==> src/rtl/vend_txn_controller_pkg.sv <==
// Shared types and widths for the vending transaction sequencer.
package vend_txn_controller_pkg;

   localparam int unsigned ID_W   = 3;
   localparam int unsigned QTY_W  = 4;
   localparam int unsigned COIN_W = 8;
   localparam int unsigned ERR_W  = 2;

   typedef enum logic [2:0] {
      ST_IDLE     = 3'd0,
      ST_CHECK    = 3'd1,
      ST_COLLECT  = 3'd2,
      ST_DISPENSE = 3'd3,
      ST_CHANGE   = 3'd4,
      ST_REFUND   = 3'd5
   } state_t;

   typedef enum logic [ERR_W-1:0] {
      ERR_NONE     = 2'd0,
      ERR_BAD_QTY  = 2'd1,
      ERR_NO_STOCK = 2'd2,
      ERR_TIMEOUT  = 2'd3
   } err_t;

   // Latched product selection driven into the datapath
   typedef struct packed {
      logic [ID_W-1:0]  id;
      logic [QTY_W-1:0] qty;
   } sel_t;

endpackage

==> src/rtl/vend_txn_controller_if.sv <==
// Front-end, datapath and payout signals of the transaction sequencer.
interface vend_txn_controller_if #(
   parameter int unsigned PAY_W = 16
) ();
   import vend_txn_controller_pkg::*;

   logic                 sel_valid;
   logic [ID_W-1:0]      sel_id;
   logic [QTY_W-1:0]     sel_qty;
   logic                 coin_valid;
   logic [COIN_W-1:0]    coin_value;
   logic                 coin_ready;
   logic                 cancel;
   logic [ID_W-1:0]      dp_id;
   logic [QTY_W-1:0]     dp_qty;
   logic [PAY_W-1:0]     dp_cost;
   logic [QTY_W-1:0]     dp_stock;
   logic                 vend_valid;
   logic                 vend_ready;
   logic                 inv_dec;
   logic                 chg_valid;
   logic [PAY_W-1:0]     chg_amount;
   logic                 chg_ready;
   logic [PAY_W-1:0]     paid_total;
   logic [ERR_W-1:0]     err;
   logic                 busy;

   // Environment side: user front-end, datapath, mechanism, payout
   modport master (
      output sel_valid, sel_id, sel_qty, coin_valid, coin_value, cancel,
             dp_cost, dp_stock, vend_ready, chg_ready,
      input  coin_ready, dp_id, dp_qty, vend_valid, inv_dec, chg_valid,
             chg_amount, paid_total, err, busy
   );

   // Controller side
   modport slave (
      input  sel_valid, sel_id, sel_qty, coin_valid, coin_value, cancel,
             dp_cost, dp_stock, vend_ready, chg_ready,
      output coin_ready, dp_id, dp_qty, vend_valid, inv_dec, chg_valid,
             chg_amount, paid_total, err, busy
   );

endinterface

==> src/rtl/vend_txn_controller_coin_acc.sv <==
// Saturating coin accumulator with an idle-cycle timeout counter.
module vend_txn_controller_coin_acc
   import vend_txn_controller_pkg::*;
#(
   parameter int unsigned PAY_W       = 16,
   parameter int unsigned TIMEOUT_CYC = 255
) (
   input  logic              clk,
   input  logic              reset,
   input  logic              clear,
   input  logic              run,
   input  logic              add,
   input  logic [COIN_W-1:0] value,
   output logic [PAY_W-1:0]  paid,
   output logic [PAY_W-1:0]  paid_next_c,
   output logic              expire_c
);

   localparam int unsigned     TMR_W   = (TIMEOUT_CYC == 0) ? 1 : $clog2(TIMEOUT_CYC + 1);
   localparam logic [TMR_W-1:0] TMR_LIM = TMR_W'(TIMEOUT_CYC);

   logic [PAY_W-1:0] paid_q, paid_d;
   logic [TMR_W-1:0] timer_q, timer_d;
   logic [PAY_W:0]   sum;

   // Next total (saturating) and idle timer; a coin restarts the timer
   always_comb begin
      sum         = (PAY_W+1)'(paid_q) + (PAY_W+1)'(value);
      paid_next_c = paid_q;
      if (add) begin
         paid_next_c = sum[PAY_W] ? '1 : sum[PAY_W-1:0];
      end
      paid_d  = clear ? '0 : paid_next_c;
      timer_d = timer_q;
      if (clear) begin
         timer_d = '0;
      end else if (run) begin
         if (add) begin
            timer_d = '0;
         end else if (timer_q != TMR_LIM) begin
            timer_d = timer_q + TMR_W'(1);
         end
      end
      expire_c = (TIMEOUT_CYC != 0) && run && (timer_q == TMR_LIM);
   end

   // Accumulator and timer registers
   always_ff @(posedge clk or negedge reset) begin
      if (!reset) begin
         paid_q  <= '0;
         timer_q <= '0;
      end else begin
         paid_q  <= paid_d;
         timer_q <= timer_d;
      end
   end

   assign paid = paid_q;

endmodule

==> src/rtl/vend_txn_controller.sv <==
// Vending transaction sequencer: select, stock check, collect, dispense, change/refund.
module vend_txn_controller
   import vend_txn_controller_pkg::*;
#(
   parameter int unsigned PAY_W       = 16,
   parameter int unsigned TIMEOUT_CYC = 255
) (
   input logic                  clk,
   input logic                  reset,
   vend_txn_controller_if.slave bus
);

   state_t           state_q, state_d;
   sel_t             sel_q, sel_d;
   logic [PAY_W-1:0] cost_q, cost_d;
   logic [PAY_W-1:0] chg_amount_q, chg_amount_d;
   logic             chg_valid_q, chg_valid_d;
   logic             coin_ready_q, coin_ready_d;
   logic             vend_valid_q, vend_valid_d;
   logic             inv_dec_q, inv_dec_d;
   logic             busy_q, busy_d;
   err_t             err_q, err_d;

   logic             acc_clear_c;
   logic             acc_run_c;
   logic             acc_add_c;
   logic [PAY_W-1:0] paid;
   logic [PAY_W-1:0] paid_next_c;
   logic             expire_c;

   assign acc_run_c = (state_q == ST_COLLECT);
   assign acc_add_c = acc_run_c && bus.coin_valid;

   vend_txn_controller_coin_acc #(
      .PAY_W       (PAY_W),
      .TIMEOUT_CYC (TIMEOUT_CYC)
   ) u_coin_acc (
      .clk         (clk),
      .reset       (reset),
      .clear       (acc_clear_c),
      .run         (acc_run_c),
      .add         (acc_add_c),
      .value       (bus.coin_value),
      .paid        (paid),
      .paid_next_c (paid_next_c),
      .expire_c    (expire_c)
   );

   // Next-state and registered-output logic
   always_comb begin
      state_d      = state_q;
      sel_d        = sel_q;
      cost_d       = cost_q;
      chg_amount_d = chg_amount_q;
      chg_valid_d  = chg_valid_q;
      inv_dec_d    = 1'b0;
      err_d        = ERR_NONE;
      acc_clear_c  = 1'b0;

      case (state_q)
         ST_IDLE: begin
            if (bus.sel_valid) begin
               if (bus.sel_qty == '0) begin
                  err_d = ERR_BAD_QTY;
               end else begin
                  sel_d   = '{id: bus.sel_id, qty: bus.sel_qty};
                  state_d = ST_CHECK;
               end
            end
         end
         ST_CHECK: begin
            if (bus.dp_stock < sel_q.qty) begin
               err_d   = ERR_NO_STOCK;
               state_d = ST_IDLE;
            end else begin
               cost_d      = bus.dp_cost;
               acc_clear_c = 1'b1;
               state_d     = ST_COLLECT;
            end
         end
         ST_COLLECT: begin
            // A funded transaction commits to dispense even if cancel arrives now
            if (paid >= cost_q) begin
               state_d = ST_DISPENSE;
            end else if (bus.cancel || expire_c) begin
               chg_amount_d = paid_next_c;
               chg_valid_d  = (paid_next_c != '0);
               state_d      = ST_REFUND;
               if (!bus.cancel) begin
                  err_d = ERR_TIMEOUT;
               end
            end
         end
         ST_DISPENSE: begin
            if (bus.vend_ready) begin
               inv_dec_d    = 1'b1;
               chg_amount_d = paid - cost_q;
               chg_valid_d  = (paid != cost_q);
               state_d      = ST_CHANGE;
            end
         end
         ST_CHANGE, ST_REFUND: begin
            if (!chg_valid_q || bus.chg_ready) begin
               chg_valid_d  = 1'b0;
               chg_amount_d = '0;
               acc_clear_c  = 1'b1;
               state_d      = ST_IDLE;
            end
         end
         default: begin
            state_d = ST_IDLE;
         end
      endcase

      coin_ready_d = (state_d == ST_COLLECT);
      vend_valid_d = (state_d == ST_DISPENSE);
      busy_d       = (state_d != ST_IDLE);
   end

   // State and output registers
   always_ff @(posedge clk or negedge reset) begin
      if (!reset) begin
         state_q      <= ST_IDLE;
         sel_q        <= '0;
         cost_q       <= '0;
         chg_amount_q <= '0;
         chg_valid_q  <= 1'b0;
         coin_ready_q <= 1'b0;
         vend_valid_q <= 1'b0;
         inv_dec_q    <= 1'b0;
         busy_q       <= 1'b0;
         err_q        <= ERR_NONE;
      end else begin
         state_q      <= state_d;
         sel_q        <= sel_d;
         cost_q       <= cost_d;
         chg_amount_q <= chg_amount_d;
         chg_valid_q  <= chg_valid_d;
         coin_ready_q <= coin_ready_d;
         vend_valid_q <= vend_valid_d;
         inv_dec_q    <= inv_dec_d;
         busy_q       <= busy_d;
         err_q        <= err_d;
      end
   end

   assign bus.coin_ready = coin_ready_q;
   assign bus.dp_id      = sel_q.id;
   assign bus.dp_qty     = sel_q.qty;
   assign bus.vend_valid = vend_valid_q;
   assign bus.inv_dec    = inv_dec_q;
   assign bus.chg_valid  = chg_valid_q;
   assign bus.chg_amount = chg_amount_q;
   assign bus.paid_total = paid;
   assign bus.err        = err_q;
   assign bus.busy       = busy_q;

endmodule

==> src/flat_wrapper.sv <==
// flat-port wrapper written by rule: the top's interface ports become plain ports
module vend_txn_controller_flat import vend_txn_controller_pkg::*;
#(
   parameter int unsigned PAY_W       = 16,
   parameter int unsigned TIMEOUT_CYC = 255
)
  (clk, reset, bus_sel_valid, bus_sel_id, bus_sel_qty, bus_coin_valid, bus_coin_value, bus_cancel, bus_dp_cost, bus_dp_stock, bus_vend_ready, bus_chg_ready, bus_coin_ready, bus_dp_id, bus_dp_qty, bus_vend_valid, bus_inv_dec, bus_chg_valid, bus_chg_amount, bus_paid_total, bus_err, bus_busy);
  vend_txn_controller_if #(.PAY_W(PAY_W)) bus_i ();
  input logic clk;
  input logic reset;
  input wire logic [$bits(bus_i.sel_valid)-1:0] bus_sel_valid;
  input wire logic [$bits(bus_i.sel_id)-1:0] bus_sel_id;
  input wire logic [$bits(bus_i.sel_qty)-1:0] bus_sel_qty;
  input wire logic [$bits(bus_i.coin_valid)-1:0] bus_coin_valid;
  input wire logic [$bits(bus_i.coin_value)-1:0] bus_coin_value;
  input wire logic [$bits(bus_i.cancel)-1:0] bus_cancel;
  input wire logic [$bits(bus_i.dp_cost)-1:0] bus_dp_cost;
  input wire logic [$bits(bus_i.dp_stock)-1:0] bus_dp_stock;
  input wire logic [$bits(bus_i.vend_ready)-1:0] bus_vend_ready;
  input wire logic [$bits(bus_i.chg_ready)-1:0] bus_chg_ready;
  output wire logic [$bits(bus_i.coin_ready)-1:0] bus_coin_ready;
  output wire logic [$bits(bus_i.dp_id)-1:0] bus_dp_id;
  output wire logic [$bits(bus_i.dp_qty)-1:0] bus_dp_qty;
  output wire logic [$bits(bus_i.vend_valid)-1:0] bus_vend_valid;
  output wire logic [$bits(bus_i.inv_dec)-1:0] bus_inv_dec;
  output wire logic [$bits(bus_i.chg_valid)-1:0] bus_chg_valid;
  output wire logic [$bits(bus_i.chg_amount)-1:0] bus_chg_amount;
  output wire logic [$bits(bus_i.paid_total)-1:0] bus_paid_total;
  output wire logic [$bits(bus_i.err)-1:0] bus_err;
  output wire logic [$bits(bus_i.busy)-1:0] bus_busy;
  assign bus_i.sel_valid = bus_sel_valid;
  assign bus_i.sel_id = bus_sel_id;
  assign bus_i.sel_qty = bus_sel_qty;
  assign bus_i.coin_valid = bus_coin_valid;
  assign bus_i.coin_value = bus_coin_value;
  assign bus_i.cancel = bus_cancel;
  assign bus_i.dp_cost = bus_dp_cost;
  assign bus_i.dp_stock = bus_dp_stock;
  assign bus_i.vend_ready = bus_vend_ready;
  assign bus_i.chg_ready = bus_chg_ready;
  assign bus_coin_ready = bus_i.coin_ready;
  assign bus_dp_id = bus_i.dp_id;
  assign bus_dp_qty = bus_i.dp_qty;
  assign bus_vend_valid = bus_i.vend_valid;
  assign bus_inv_dec = bus_i.inv_dec;
  assign bus_chg_valid = bus_i.chg_valid;
  assign bus_chg_amount = bus_i.chg_amount;
  assign bus_paid_total = bus_i.paid_total;
  assign bus_err = bus_i.err;
  assign bus_busy = bus_i.busy;
  vend_txn_controller #(.PAY_W(PAY_W), .TIMEOUT_CYC(TIMEOUT_CYC)) u_core (.clk(clk), .reset(reset), .bus(bus_i));
endmodule
==> config.mk <==
export PLATFORM = asap7
export DESIGN_NAME = vend_txn_controller_flat
export DESIGN_NICKNAME = d
export VERILOG_FILES = /design/src/rtl/vend_txn_controller_pkg.sv /design/src/rtl/vend_txn_controller_if.sv /design/src/rtl/vend_txn_controller_coin_acc.sv /design/src/rtl/vend_txn_controller.sv /design/src/flat_wrapper.sv
export SDC_FILE = /design/constraint.sdc
export NUM_CORES = 1
export LEC_CHECK = 0
export ABC_AREA = 1
export BUFFER_PORTS_ARGS = -buffer_cell BUFx4_ASAP7_75t_R
export CAP_MARGIN = 10
export CORE_MARGIN = 3
export CORE_UTILIZATION = 50
export CORNER = TC
export DETAILED_ROUTE_END_ITERATION = 16
export PLACE_DENSITY = 0.77
export SYNTH_ARGS = -nofsm -noshare
export SYNTH_HDL_FRONTEND = slang
export SYNTH_SLANG_ARGS = --single-unit
==> constraint.sdc <==
# times in ps, capacitances in fF
create_clock -name clk -period 870 [get_ports clk]
set_input_delay 174 -clock clk [delete_from_list [all_inputs] [get_ports clk]]
set_output_delay 174 -clock clk [all_outputs]
set_load 0.5 [all_outputs]
### Yosys cells after proc, flatten, opt, wreduce, memory -nomap -nowiden

Index checks and enable logic that the tools add are counted.

* register bits after elaboration: 73

* $add $sub $neg: 3
* magnitude comparators: 2
* equality and inequality tests: 14
* multiplexer cells: 37
* bitwise gates (word level): 2
* reductions and logical operators: 17

Operator list (number)
* 16-bit 2-to-1 mux: 7
* 16-bit case mux with 3 select lines: 1
* 8-bit 2-to-1 mux: 4
* 3-bit 2-to-1 mux: 6
* 16-bit by 8-bit adder with 17-bit output: 1
* 16-bit >= comparator: 1
* 16-bit != test: 1
* 16-bit nonzero test: 1
* 16-bit subtractor: 1
* 3-bit case mux with 5 select lines: 1
* 3-bit by 2-bit equality test with 1-bit output (second input constant): 4
* 2-bit 2-to-1 mux: 6
* 1-bit 2-to-1 mux: 9
* 3-bit nonzero test: 3
* 8-bit by 1-bit adder with 8-bit output (second input constant): 1
* 8-bit equality test (second input constant): 1
* 8-bit != test (second input constant): 1
* 3-bit equality test (second input constant): 2
* 2-bit != test (second input constant): 3
* 2-bit case mux with 3 select lines: 1
* 5-bit AND reduction: 1
* 4-bit logical NOT: 1
* 4-bit less-than comparator: 1
* 2-bit AND reduction: 2
* other kinds (12): 15

### Depth between registers and ports, before layout

Gate-level depths: netlist of the first run.

* word-level depth: 7
* depth in mapped cells: 16
* mapped depth without buffers: 16

### Hierarchy

Synthesis of the first run repeated with hierarchy kept, for this count alone.

* cells, all modules: 693
* area, all modules: 86.926 um2

Modules (own cells, without submodules)
* vend_txn_controller: instances 1, cells an instance 412, area each 53.086 um2
* vend_txn_controller_coin_acc: instances 1, cells an instance 281, area each 33.840 um2

### Worst setup path before layout of the first run

Ideal clock, no wire load.

* kind: input-to-reg
* start: input bus_coin_value[1]
* end: register u_core.chg_valid_q, in the netlist u_core.bus.chg_valid
* setup time: 23.3 ps
* arrival time: 457.8 ps
* data required time: 846.7 ps
* slack: 388.9 ps
* cell stages on the path: 13
* path through: INVx1 > FAx1 > INVx1 > NOR2x1 > OAI21x1 > OAI21x1 > AOI21x1 > AO21x1 > NAND2x1 > NOR2x1 > NAND3x1 > OAI21x1 > AOI21x1

* word-level cells in the longest chain between the ends: 7

Ends and longest elaborated chain
* from (decl): line flat_wrapper.sv:15 `input wire logic [$bits(bus_i.coin_value)-1:0] bus_coin_value;`
* 16-bit by 8-bit adder with 17-bit output: line vend_txn_controller_coin_acc.sv:28 `sum = (PAY_W+1)'(paid_q) + (PAY_W+1)'(value);`
* 16-bit 2-to-1 mux: line vend_txn_controller_coin_acc.sv:31 `paid_next_c = sum[PAY_W] ? '1 : sum[PAY_W-1:0];`
* 16-bit 2-to-1 mux: line vend_txn_controller_coin_acc.sv:30 `if (add) begin`
* 16-bit nonzero test: line vend_txn_controller.sv:87 `chg_valid_d = (paid_next_c != '0);`
* 1-bit 2-to-1 mux: line vend_txn_controller.sv:85 `end else if (bus.cancel || expire_c) begin`
* 1-bit 2-to-1 mux: line vend_txn_controller.sv:83 `if (paid >= cost_q) begin`
* 1-bit case mux with 3 select lines: line vend_txn_controller.sv:60 `case (state_q)`
* to (signal assigned): line vend_txn_controller.sv:138 `chg_valid_q <= chg_valid_d;`
* to (decl): line vend_txn_controller.sv:17 `logic chg_valid_q, chg_valid_d;`

Every way passes these cells. The select of a mux whose other input is x is not followed.
A chain may end at the register's enable or synchronous reset.

### Worst setup path in the final report of the first run

* start: register u_core.u_coin_acc.paid_q[1], in the netlist u_core.u_coin_acc.paid[1]
* end: register u_core.chg_amount_q[10], in the netlist u_core.bus.chg_amount[10]

* word-level cells in the longest chain between the ends: 6
* elaborated cells between the ends (all ways): 11
* those cells by class: 2 x add/sub; 1 x order compare; 1 x eq/ne; 6 x mux; 1 x reduce/logical

Ends and longest elaborated chain
* from (decl): line vend_txn_controller_coin_acc.sv:22 `logic [PAY_W-1:0] paid_q, paid_d;`
* from (signal assigned): line vend_txn_controller_coin_acc.sv:53 `paid_q <= paid_d;`
* 16-bit by 8-bit adder with 17-bit output: line vend_txn_controller_coin_acc.sv:28
* 16-bit 2-to-1 mux: line vend_txn_controller_coin_acc.sv:31
* 16-bit 2-to-1 mux: line vend_txn_controller_coin_acc.sv:30
* 16-bit 2-to-1 mux: line vend_txn_controller.sv:85
* 16-bit 2-to-1 mux: line vend_txn_controller.sv:83
* 16-bit case mux with 3 select lines: line vend_txn_controller.sv:60
* to (signal assigned): line vend_txn_controller.sv:137 `chg_amount_q <= chg_amount_d;`
* to (decl): line vend_txn_controller.sv:16 `logic [PAY_W-1:0] chg_amount_q, chg_amount_d;`

Parallel ways exist; a longest one is shown, timed or not. The select of a mux whose other input is x is not followed.

==> summary.md, run 1 <==
| Metric | Value |
|---|---|
| Crit Path Category | `reg2reg` |
| Placer Congestion | `0.587` |
| Layout Nets | `861` |
| Syn Area/Cell | `0.126 sq um` |
| Hold_ws | `56.2 ps` |
| CP Data Arrival Time | `606 ps` |
| Top cells by area, synth | `DFFASRHQNx1 (33%), NOR2x1 (8.2%), AOI21x1 (5.8%), NAND2x1 (5.8%), INVx1 (5.5%)` |
| Hold path endpoint | `u_core.bus.chg_amount[14]` |
| Post-CTS Resized | `0` |
| Critical Path Fanout Max | `32` |
| IO Count | `88` |
| Mapped Cells | `665` |
| CP Capture Type | `flop` |
| Sequential cell area fraction in the yosys report | `32.9%` |
| Hold path startpoint | `u_core.bus.chg_amount[14]` |
| R2R setup slack | `312 ps` |
| DRT antenna net count | `0` |
| Wire length per cell | `2.07 um` |
| Final HPWL DP | `1.58 mm` |
| Row cnt | `47` |
| M2 usage | `13.3%` |
| Worst skew pair latency | `65 ps` |
| Commonest non-fill, non-tap cell in the layout | `INVx1` |
| Layout Skew | `4.63 ps` |
| Worst min path class | `reg2reg` |
| Hold path depth | `1` |
| Clock Path Buffers | `2` |
| Yosys warns | `1` |
| Max incr delay on CP | `85 ps` |
| Worst-margin pin slew | `181 ps` |
| Most used routing layer | `M2` |
| Post-synth top flop | `DFFASRHQNx1` |
| CTS H-tree lvls | `3` |
| Cts bufs inserted | `9` |
| Lkg Pwr | `74.2 nW` |
| Fmax | `1790 MHz` |
| Die Span Y | `19.0 um` |
| Fraction of layout cells with a size suffix above 1 | `30.0%` |
| TNS Setup | `0 ps` |
| # Max-Cap Violations | `0` |
| Worst Path Required | `917 ps` |
| Area leader, netlist | `DFFASRHQNx1` |
| DRC marker count from the first detailed-route iteration | `108` |
| Comb power frac | `65.5%` |
| R2r startpoint | `u_core.u_coin_acc.paid[1]` |
| Vias in the first global route | `5789` |
| Internal power | `0.395 mW` |
| Reg power frac | `24.6%` |
| CTS clk-pin slew, worst paths | `24 ps` |
| M4 Track Usage GR | `2.82%` |
| Synth async-reset ratio | `100%` |
| Via count | `6056` |
| M3 Use GR | `13.1%` |
| First-pass GRT wire length | `3.01 mm` |
| Tmin final | `558 ps` |
| Pin count of the biggest net entering global routing | `74` |
| Overflow left after global routing | `0` |
| Post-synth top area share | `32.9%` |
| Netlist Area Pre-Place | `84.1 sq um` |
| # DRC | `0` |
| Crit path top cell by count | `OA21x2` |
| Tcrit/Tclk final | `64.2%` |
| Mean number of vias per cell | `6.63` |
| Number of antenna repair diodes | `0` |
| CP max stage cell | `DFFASRHQNx1` |
| RR Endpoint | `u_core.bus.chg_amount[10]` |
| Clk root buf | `BUFx4` |
| CP delay by family, top | `simple AND/OR/NAND/NOR gates` |
| CTS Hold Bufs | `0` |
| Die area | `360 sq um` |
| Synth unique cells | `42` |
| Status | `completed` |
| Max_slew headroom | `43.5%` |
| Drt first pass iters | `4` |
| Most frequent cells in the layout | `INVx1 (105), BUFx4 (96), NOR2x1 (79), DFFASRHQNx1 (73), TIEHIx1 (73)` |
| Post-CTS setup buffer count | `0` |
| Sw Ratio | `44.9%` |
| Switch Pwr | `0.321 mW` |
| Endpoints failing hold | `0` |
| Die span in x | `19.0 um` |
| Clock sink total | `73` |
| Port bufs | `87` |
| Worst reg2reg path depth | `15` |
| RSZ-0062 raised after global routing | `no` |
| Clock power frac | `9.8%` |
| Gr usage total | `6.49%` |
| Total power per unit cell area | `7270 nW/um^2` |
| Drt total wl | `1.89 mm` |
| Syn-to-layout area delta | `17.3%` |
| Sequence of cells on the critical path | `INVx1 -> NAND2x1 -> OAI21x1 -> AOI21x1 -> FAx1 -> INVx1 -> NOR2x2 -> OA21x2 -> AOI21x1 -> OR2x2 -> OA21x2 -> OAI21x1 -> NOR2x2 -> NAND2x2 -> OA21x2` |
| Initial cell density of the core | `51.3%` |
| Endpoints failing setup | `0` |
| CP Launch Type | `flop` |
| Buffers & Inverters on Critical Path | `2` |
| Final Slew Violations | `0` |
| VDD IR max | `0.00162 V` |
| Synth Register Bits | `73` |
| Core area | `164 sq um` |
| CTS tree | `done` |
## cell families (layout without fill, tap and decap cells)
family | count (synthesis) | in the layout | synth area share (%)
compound gates | 167 | 167 | 21.7
xor+xnor | 43 | 43 | 8.20
fa+ha+maj | 5 | 5 | 1.04
buf+inv | 135 | 218 | 8.79
flops | 73 | 73 | 32.9
other cells | 1 | 73 | 0.0520
simple gates | 241 | 241 | 27.3
## worst max path at each step
stage	from	end	slack, ps	cells after the start
finish	u_core.u_coin_acc.paid[1]	u_core.bus.chg_amount[10]	312	15
detailed placement	bus_dp_stock[0]	u_core.u_coin_acc.timer_q[0]	279	11
CTS	u_core.u_coin_acc.paid[1]	u_core.bus.chg_amount[10]	317	15
global placement	bus_dp_stock[0]	u_core.u_coin_acc.timer_q[0]	286	11
floorplan	bus_coin_value[1]	u_core.bus.chg_valid	389	13
global route	u_core.u_coin_acc.paid[1]	u_core.bus.chg_amount[10]	294	15
## cell usage after synthesis (4+ instances only)
cell / count
OR2x2: 6
INVx2: 8
XOR2x2: 27
XNOR2x2: 16
DFFASRHQNx1: 73
AO22x1: 8
BUFx2: 8
OA21x2: 20
NAND2x1: 56
NAND3x1: 10
AO21x1: 42
AND3x1: 20
NOR3x1: 4
OR3x1: 8
AND2x2: 42
BUFx3: 6
NOR2x1: 79
INVx1: 105
NAND2x2: 5
AO21x2: 9
OAI21x1: 38
AOI21x1: 42
## registers in the layout, indices dropped and copies added (netlist names)
signal                     count
u_core.bus.coin_ready          1
u_core.bus.vend_valid          1
u_core.bus.dp_qty              4
u_core.bus.inv_dec             1
u_core.u_coin_acc.paid        16
u_core.bus.err                 2
u_core.bus.chg_amount         16
u_core.state_q                 3
u_core.bus.chg_valid           1
u_core.bus.busy                1
u_core.bus.dp_id               3
u_core.u_coin_acc.timer_q      8
u_core.cost_q                 16
## power groups by stage
stage | Clock, mW | Combinational, mW | Sequential (mW)
floorplan | 0 | 0.408 | 0.168
global placement | 0 | 0.465 | 0.179
detailed placement | 0 | 0.471 | 0.179
CTS | 0.0718 | 0.471 | 0.177
global route | 0.0750 | 0.495 | 0.180
finish | 0.0704 | 0.470 | 0.177
## through the flow
step,setup WS [ps],util (%),cell area [sq um],instances,power [mW]
2_1_floorplan,389,-,87.2,737,0.576
3_3_place_gp,286,59.1,96.8,899,0.643
3_5_place_dp,279,59.1,96.8,899,0.650
4_1_cts,317,60.2,98.6,914,0.720
5_1_grt,294,60.2,98.6,914,0.749
6_report,312,60.2,98.6,914,0.717
## final cells by class
cell class                 count  area, sq um
clock inverter                 3        0.248
sequential                    73         27.7
timing repair buffer          87         8.88
multi-input combinational    456         49.0
clock buffer                  12         1.53
tie                           73         3.19
inverter                     116         5.35
tap                           94         2.74
fill                         889         65.2
## worst reg2reg max path, stage by stage, from the launching register on
cell and delay, ps:
DFFASRHQNx1 85, INVx1 51, NAND2x1 19, OAI21x1 19
AOI21x1 19, FAx1 33, INVx1 24, NOR2x2 15
OA21x2 26, AOI21x1 17, OR2x2 33, OA21x2 31
OAI21x1 31, NOR2x2 72, NAND2x2 41, OA21x2 26
## routing by layer
| metal | wire length [um] | share of wire, % | vias up |
|---|---|---|---|
| M7 | 0 | 0 | - |
| M6 | 0 | 0 | 0 |
| M5 | 101 | 5.3 | 0 |
| M4 | 219 | 12 | 83 |
| M3 | 922 | 49 | 345 |
| M2 | 648 | 34 | 3301 |
| M1 | - | - | 2327 |
Note: power is estimated with default switching activity, not from simulation.
==> run 2: changes to the inputs <==
==> constraint.sdc (replaced) <==
# times in ps, capacitances in fF
create_clock -name clk -period 550 [get_ports clk]
set_input_delay 110 -clock clk [delete_from_list [all_inputs] [get_ports clk]]
set_output_delay 110 -clock clk [all_outputs]
set_load 0.5 [all_outputs]
==> run 2 against run 1 <==
Maximum frequency increased by 13%. Non-clock buffer count increased by 6. Critical endpoint unchanged. Sequential share of layout area decreased by 0.12 points. Largest power group unchanged. Cell count increased by 0.77%. Critical path depth increased by 1. Largest cell class unchanged. Highest routed layer unchanged. Combinational power increased by 61%. Setup slack got worse by 260 ps.
==> summary.md, run 2 (synthesis results as in run 1) <==
| Metric | Value |
|---|---|
| Total power per unit cell area | `11500 nW/um^2 (+59%)` |
| Status | `completed` |
| Via count | `6088 (+0.53%)` |
| Max_slew headroom | `40.6% (-2.9 points)` |
| Post-CTS Resized | `0 (unchanged)` |
| Final HPWL DP | `1.62 mm (+2.9%)` |
| Placer Congestion | `0.574 (-2.3%)` |
| Fraction of layout cells with a size suffix above 1 | `30.6% (+0.59 points)` |
| CP delay by family, top | `compound AO/OA/AOI/OAI gates` |
| TNS Setup | `0 ps (unchanged)` |
| Pin count of the biggest net entering global routing | `74 (unchanged)` |
| CP Data Arrival Time | `542 ps (-63 ps)` |
| Clock Path Buffers | `2 (unchanged)` |
| VDD IR max | `0.00298 V (+84%)` |
| Lkg Pwr | `74.8 nW (+0.91%)` |
| Endpoints failing setup | `0 (unchanged)` |
| Gr usage total | `6.52% (+0.027 points)` |
| Overflow left after global routing | `0 (unchanged)` |
| CTS H-tree lvls | `3 (unchanged)` |
| DRC marker count from the first detailed-route iteration | `123 (+14%)` |
| DRT antenna net count | `0 (unchanged)` |
| Post-place instance area | `97.3 sq um (+0.54%)` |
| Worst-margin pin slew | `190 ps (+9.14 ps)` |
| Syn-to-layout area delta | `17.8%` |
| Core area | `164 sq um (unchanged)` |
| Mean number of vias per cell | `6.61 (-0.24%)` |
| Core Util, Final | `60.5% (+0.27 points)` |
| CTS tree | `done` |
| Initial cell density of the core | `51.3% (unchanged)` |
| Number of antenna repair diodes | `0 (unchanged)` |
| Buffers & Inverters on Critical Path | `3 (+1)` |
| Drt first pass iters | `3 (-1)` |
| Final Slew Violations | `0 (unchanged)` |
| Tcrit/Tclk final | `90.0% (+26 points)` |
| Endpoints failing hold | `0 (unchanged)` |
| Post-CTS setup buffer count | `0 (unchanged)` |
| Commonest non-fill, non-tap cell in the layout | `INVx1` |
| Row cnt | `47 (unchanged)` |
| Worst Path Required | `598 ps (-320 ps)` |
| Fmax | `2020 MHz (+13%)` |
| Layout Nets | `867 (+0.70%)` |
| Critical Path Fanout Max | `20 (-38%)` |
| Most frequent cells in the layout | `INVx1 (105), BUFx4 (96), NOR2x1 (79), DFFASRHQNx1 (73), TIEHIx1 (73)` |
| Final Non-Filler Cells | `921 (+0.77%)` |
| # Max-Cap Violations | `0 (unchanged)` |
| Crit path top cell by count | `OA21x2` |
| Worst skew pair latency | `66 ps (about the same)` |
| Layout Skew | `4.96 ps (+0.329 ps)` |
| Clock sink total | `73 (unchanged)` |
| Cts bufs inserted | `9 (unchanged)` |
| Die area | `360 sq um (unchanged)` |
| Wire length per cell | `2.10 um (+1.5%)` |
| Die span in x | `19.0 um (unchanged)` |
| Post-route cell area | `99.0 sq um (+0.44%)` |
| First-pass GRT wire length | `3.01 mm (-0.13%)` |
| Worst min path class | `reg2reg` |
| CP max stage cell | `DFFASRHQNx1` |
| CTS clk-pin slew, worst paths | `23 ps (about the same)` |
| CP Capture Type | `flop` |
| Vias in the first global route | `5756 (-0.57%)` |
| Drt total wl | `1.94 mm (+2.3%)` |
| RSZ-0062 raised after global routing | `no` |
| CP Launch Type | `flop` |
| Max incr delay on CP | `83 ps (-2 ps)` |
| IO Count | `88 (unchanged)` |
| Die Span Y | `19.0 um (unchanged)` |
| Crit Path Category | `reg2reg` |
| Placed Instances | `905 (+0.67%)` |
| Clk root buf | `BUFx4` |
| # DRC | `0 (unchanged)` |
| Tmin final | `495 ps (-63.6 ps)` |
| CTS Hold Bufs | `0 (unchanged)` |
| Port bufs | `87 (unchanged)` |
| Sequence of cells on the critical path | `INVx2 -> NOR2x1 -> OAI21x1 -> AOI21x1 -> FAx1 -> INVx1 -> NOR2x2 -> OA21x2 -> AOI21x1 -> OR2x2 -> OA21x2 -> OAI21x1 -> NOR2x2 -> BUFx3 -> NAND2x2 -> OA21x2` |
run 2: cell count changes in the layout (fill, tap and decap cells not counted):
cell,previous run,this run
BUFx10,3,2
BUFx2,0,1
BUFx3,0,6
INVx3,3,6
INVx4,2,0
run 2: path summary, 6_finish.rpt:
| path | slack (ps) | to | depth (start not counted) | from |
|---|---|---|---|---|
| max | 55 | u_core.bus.chg_amount[10] | 16 | u_core.u_coin_acc.paid[2] |
| min | 57 | u_core.bus.chg_amount[14] | 1 | u_core.bus.chg_amount[14] |
| max reg2reg | 55 | u_core.bus.chg_amount[10] | 16 | u_core.u_coin_acc.paid[2] |
| min reg2reg | 57 | u_core.bus.chg_amount[14] | 1 | u_core.bus.chg_amount[14] |
| max in group asynchronous | 425 | u_core.u_coin_acc.paid[9] | 1 | reset |
| min in group asynchronous | 71 | u_core.bus.err[1] | 1 | reset |
run 2: layout make-up:
class / instances / area, sq um
clock buffers: 12 / 1.40
clock inverters: 4 / 0.292
fillers: 880 / 64.8
inverters: 116 / 5.35
multi-input cells: 456 / 49.0
flip-flops and latches: 73 / 27.7
well taps: 94 / 2.74
tie cells: 73 / 3.19
repair buffers: 93 / 9.40
run 2: metrics by stage:
step | worst slack, ps | hold slack (ps) | power [mW]
global route | 34.2 | 59.1 | 1.19
global placement | 78.0 | 57.2 | 1.03
finish | 55.2 | 57.0 | 1.14
detailed placement | 62.9 | 57.3 | 1.04
CTS | 57.0 | 56.8 | 1.14
floorplan | 84.7 | 54.7 | 0.911
run 2: routing by layer:
metal | wire length [um] | vias up | GRT usage [%]
M1 | - | 2340 | -
M2 | 671 | 3328 | 13.1
M3 | 952 | 346 | 13.3
M4 | 210 | 74 | 3.03
M5 | 102 | 0 | 2.19
M6 | 0 | 0 | 0
M7 | 0 | - | 0
run 2: report_power, final:
group | switching (mW) | total (mW) | internal [mW]
clock network | 0.0563 | 0.105 | 0.0492
logic | 0.395 | 0.756 | 0.361
registers | 0.0639 | 0.281 | 0.217
==> run 3: changes to the inputs <==
--- a/config.mk
+++ b/config.mk
@@ -11,6 +11,7 @@
 export CORE_MARGIN = 3
 export CORE_UTILIZATION = 50
 export CORNER = TC
+export CTS_BUF_LIST = BUFx2_ASAP7_75t_R BUFx4_ASAP7_75t_R BUFx8_ASAP7_75t_R
 export DETAILED_ROUTE_END_ITERATION = 16
 export PLACE_DENSITY = 0.77
 export SYNTH_ARGS = -nofsm -noshare
==> constraint.sdc (replaced) <==
# times in ps, capacitances in fF
create_clock -name clk -period 550 [get_ports clk]
set_input_delay 110 -clock clk [delete_from_list [all_inputs] [get_ports clk]]
set_output_delay 110 -clock clk [all_outputs]
set_load 1 [all_outputs]
==> run 3 against run 2 <==
Die area unchanged. Global-route usage about the same. Cell count unchanged. Sequential share of layout area up 0.083 points. Largest cell class unchanged. Highest routed layer unchanged. Clock skew down 0.52 ps. Utilization down 0.18 points. First-iteration DRC count down 2.4%. Hold slack about the same. Largest power group unchanged.
==> summary.md, run 3 (synthesis results as in run 1) <==
| Metric | Value |
|---|---|
| Status | `completed` |
| Hold_ws | `57.0 ps (+0.0168 ps)` |
| Worst-margin pin slew | `189 ps (-0.956 ps)` |
| Tcrit/Tclk final | `89.6% (-0.39 points)` |
| Fmax | `2030 MHz (+0.43%)` |
| Die span in x | `19.0 um (unchanged)` |
| CTS Hold Bufs | `0 (unchanged)` |
| Syn-to-layout area delta | `17.4%` |
| Switch Pwr | `0.521 mW (+1.0%)` |
| Tmin final | `493 ps (-2.12 ps)` |
| Critical Path Fanout Max | `20 (unchanged)` |
| Pin count of the biggest net entering global routing | `74 (unchanged)` |
| Post-CTS setup buffer count | `0 (unchanged)` |
| Multi-input logic area | `49.0 sq um (unchanged)` |
| Crit Path Category | `reg2reg` |
| Total power per unit cell area | `11500 nW/um^2 (-0.47%)` |
| Comb power frac | `67.2% (+1.0 points)` |
| Clock sink total | `73 (unchanged)` |
| Commonest non-fill, non-tap cell in the layout | `INVx1` |
| Sw Ratio | `45.9% (+0.82 points)` |
| Filler cell count | `883 (+0.34%)` |
| Max_slew headroom | `40.9% (+0.30 points)` |
| CTS tree | `done` |
| CP Capture Type | `flop` |
| Initial cell density of the core | `51.3% (unchanged)` |
| Die Span Y | `19.0 um (unchanged)` |
| Layout Skew | `4.44 ps (-0.516 ps)` |
| First-pass GRT wire length | `3.00 mm (-0.30%)` |
| Gr usage total | `6.50% (-0.021 points)` |
| Clk root buf | `BUFx4` |
| CTS H-tree lvls | `3 (unchanged)` |
| IO Count | `88 (unchanged)` |
| CTS clk-pin slew, worst paths | `23 ps (about the same)` |
| Reg power frac | `24.7% (about the same)` |
| Via count | `6008 (-1.3%)` |
| VDD IR max | `0.00297 V (-0.40%)` |
| Worst min path class | `reg2reg` |
| Final Slew Violations | `0 (unchanged)` |
| TNS Setup | `0 ps (unchanged)` |
| Worst skew pair latency | `65 ps (about the same)` |
| DRC marker count from the first detailed-route iteration | `120 (-2.4%)` |
| Core area | `164 sq um (unchanged)` |
| RSZ-0062 raised after global routing | `no` |
| # DRC | `0 (unchanged)` |
| Number of antenna repair diodes | `0 (unchanged)` |
| Cts bufs inserted | `9 (unchanged)` |
| Port bufs | `87 (unchanged)` |
| Most frequent cells in the layout | `INVx1 (105), BUFx4 (96), NOR2x1 (79), DFFASRHQNx1 (73), TIEHIx1 (73)` |
| Vias in the first global route | `5750 (-0.10%)` |
| CP Launch Type | `flop` |
| Worst Path Required | `597 ps (about the same)` |
| Placer Congestion | `0.574 (unchanged)` |
| Post-CTS Resized | `0 (unchanged)` |
| CP Data Arrival Time | `540 ps (-3 ps)` |
| Wire length per cell | `2.09 um (-0.62%)` |
| Clock Path Buffers | `2 (unchanged)` |
| Row cnt | `47 (unchanged)` |
| Clock power frac | `8.0% (-1.2 points)` |
| Die area | `360 sq um (unchanged)` |
| Drt first pass iters | `4 (+1)` |
| Mean number of vias per cell | `6.52 (-1.3%)` |
| Layout Nets | `867 (unchanged)` |
| Internal power | `0.613 mW (-2.2%)` |
| # Max-Cap Violations | `0 (unchanged)` |
| FF+latch area | `27.7 sq um (unchanged)` |
| Drt total wl | `1.92 mm (-0.62%)` |
| Final HPWL DP | `1.62 mm (unchanged)` |
| DRT antenna net count | `0 (unchanged)` |
| Lkg Pwr | `74.3 nW (-0.68%)` |
| Endpoints failing hold | `0 (unchanged)` |
| Fraction of layout cells with a size suffix above 1 | `30.6% (unchanged)` |
| Endpoints failing setup | `0 (unchanged)` |
| Overflow left after global routing | `0 (unchanged)` |
[run 3: power by group through the flow]
stage	Clock, mW	Sequential [mW]	Combinational [mW]
3_5_place_dp	0	0.284	0.763
5_1_grt	0.0969	0.285	0.798
2_1_floorplan	0	0.266	0.652
6_report	0.0909	0.280	0.762
4_1_cts	0.0919	0.281	0.764
3_3_place_gp	0	0.283	0.754
[run 3: cell type report]
class,count,share of cell area [%]
Sequential cell,73,28.0
Tap cell,94,2.78
Multi-Input combinational cell,456,49.6
Clock inverter,6,0.414
Clock buffer,10,1.00
Inverter,116,5.42
Tie cell,73,3.23
Timing Repair Buffer,93,9.53
[run 3: per-layer routing]
layer | global-route usage [%] | part of all wire [%] | routed length [um] | vias up
M7 | 0 | 0 | 0 | -
M6 | 0 | 0 | 0 | 0
M5 | 2.45 | 5.6 | 107 | 0
M4 | 2.77 | 11 | 203 | 82
M3 | 13.2 | 49 | 945 | 316
M2 | 13.1 | 35 | 667 | 3270
M1 | - | - | - | 2340
[run 3: through the flow]
stage | setup WS, ps | area (sq um) | total power [mW] | util [%] | std cells
after floorplan | 82.1 | 87.2 | 0.918 | - | 737
after global placement | 78.0 | 97.3 | 1.04 | 59.4 | 905
after detailed placement | 62.9 | 97.3 | 1.05 | 59.4 | 905
after CTS | 57.0 | 98.7 | 1.14 | 60.3 | 921
after global routing | 33.9 | 98.7 | 1.18 | 60.3 | 921
final | 57.3 | 98.7 | 1.13 | 60.3 | 921
[run 3: path summary, 6_finish.rpt]
check                                                 end  depth (start not counted)  slack [ps]                 startpoint
worst max-delay path            u_core.bus.chg_amount[10]                         16          57  u_core.u_coin_acc.paid[2]
worst min-delay path            u_core.bus.chg_amount[14]                          1          57  u_core.bus.chg_amount[14]
worst max register to register  u_core.bus.chg_amount[10]                         16          57  u_core.u_coin_acc.paid[2]
worst min register to register  u_core.bus.chg_amount[14]                          1          57  u_core.bus.chg_amount[14]
max in group asynchronous       u_core.u_coin_acc.paid[9]                          1         425                      reset
min in group asynchronous               u_core.bus.err[1]                          1          72                      reset
[run 3: worst max-delay path: stages (launching register included)]
cell and delay [ps]:
DFFASRHQNx1 83, INVx2 33, NOR2x1 18, OAI21x1 17
AOI21x1 18, FAx1 32, INVx1 23, NOR2x2 14
OA21x2 25, AOI21x1 16, OR2x2 31, OA21x2 30
OAI21x1 30, NOR2x2 17, BUFx3 39, NAND2x2 21
OA21x2 23
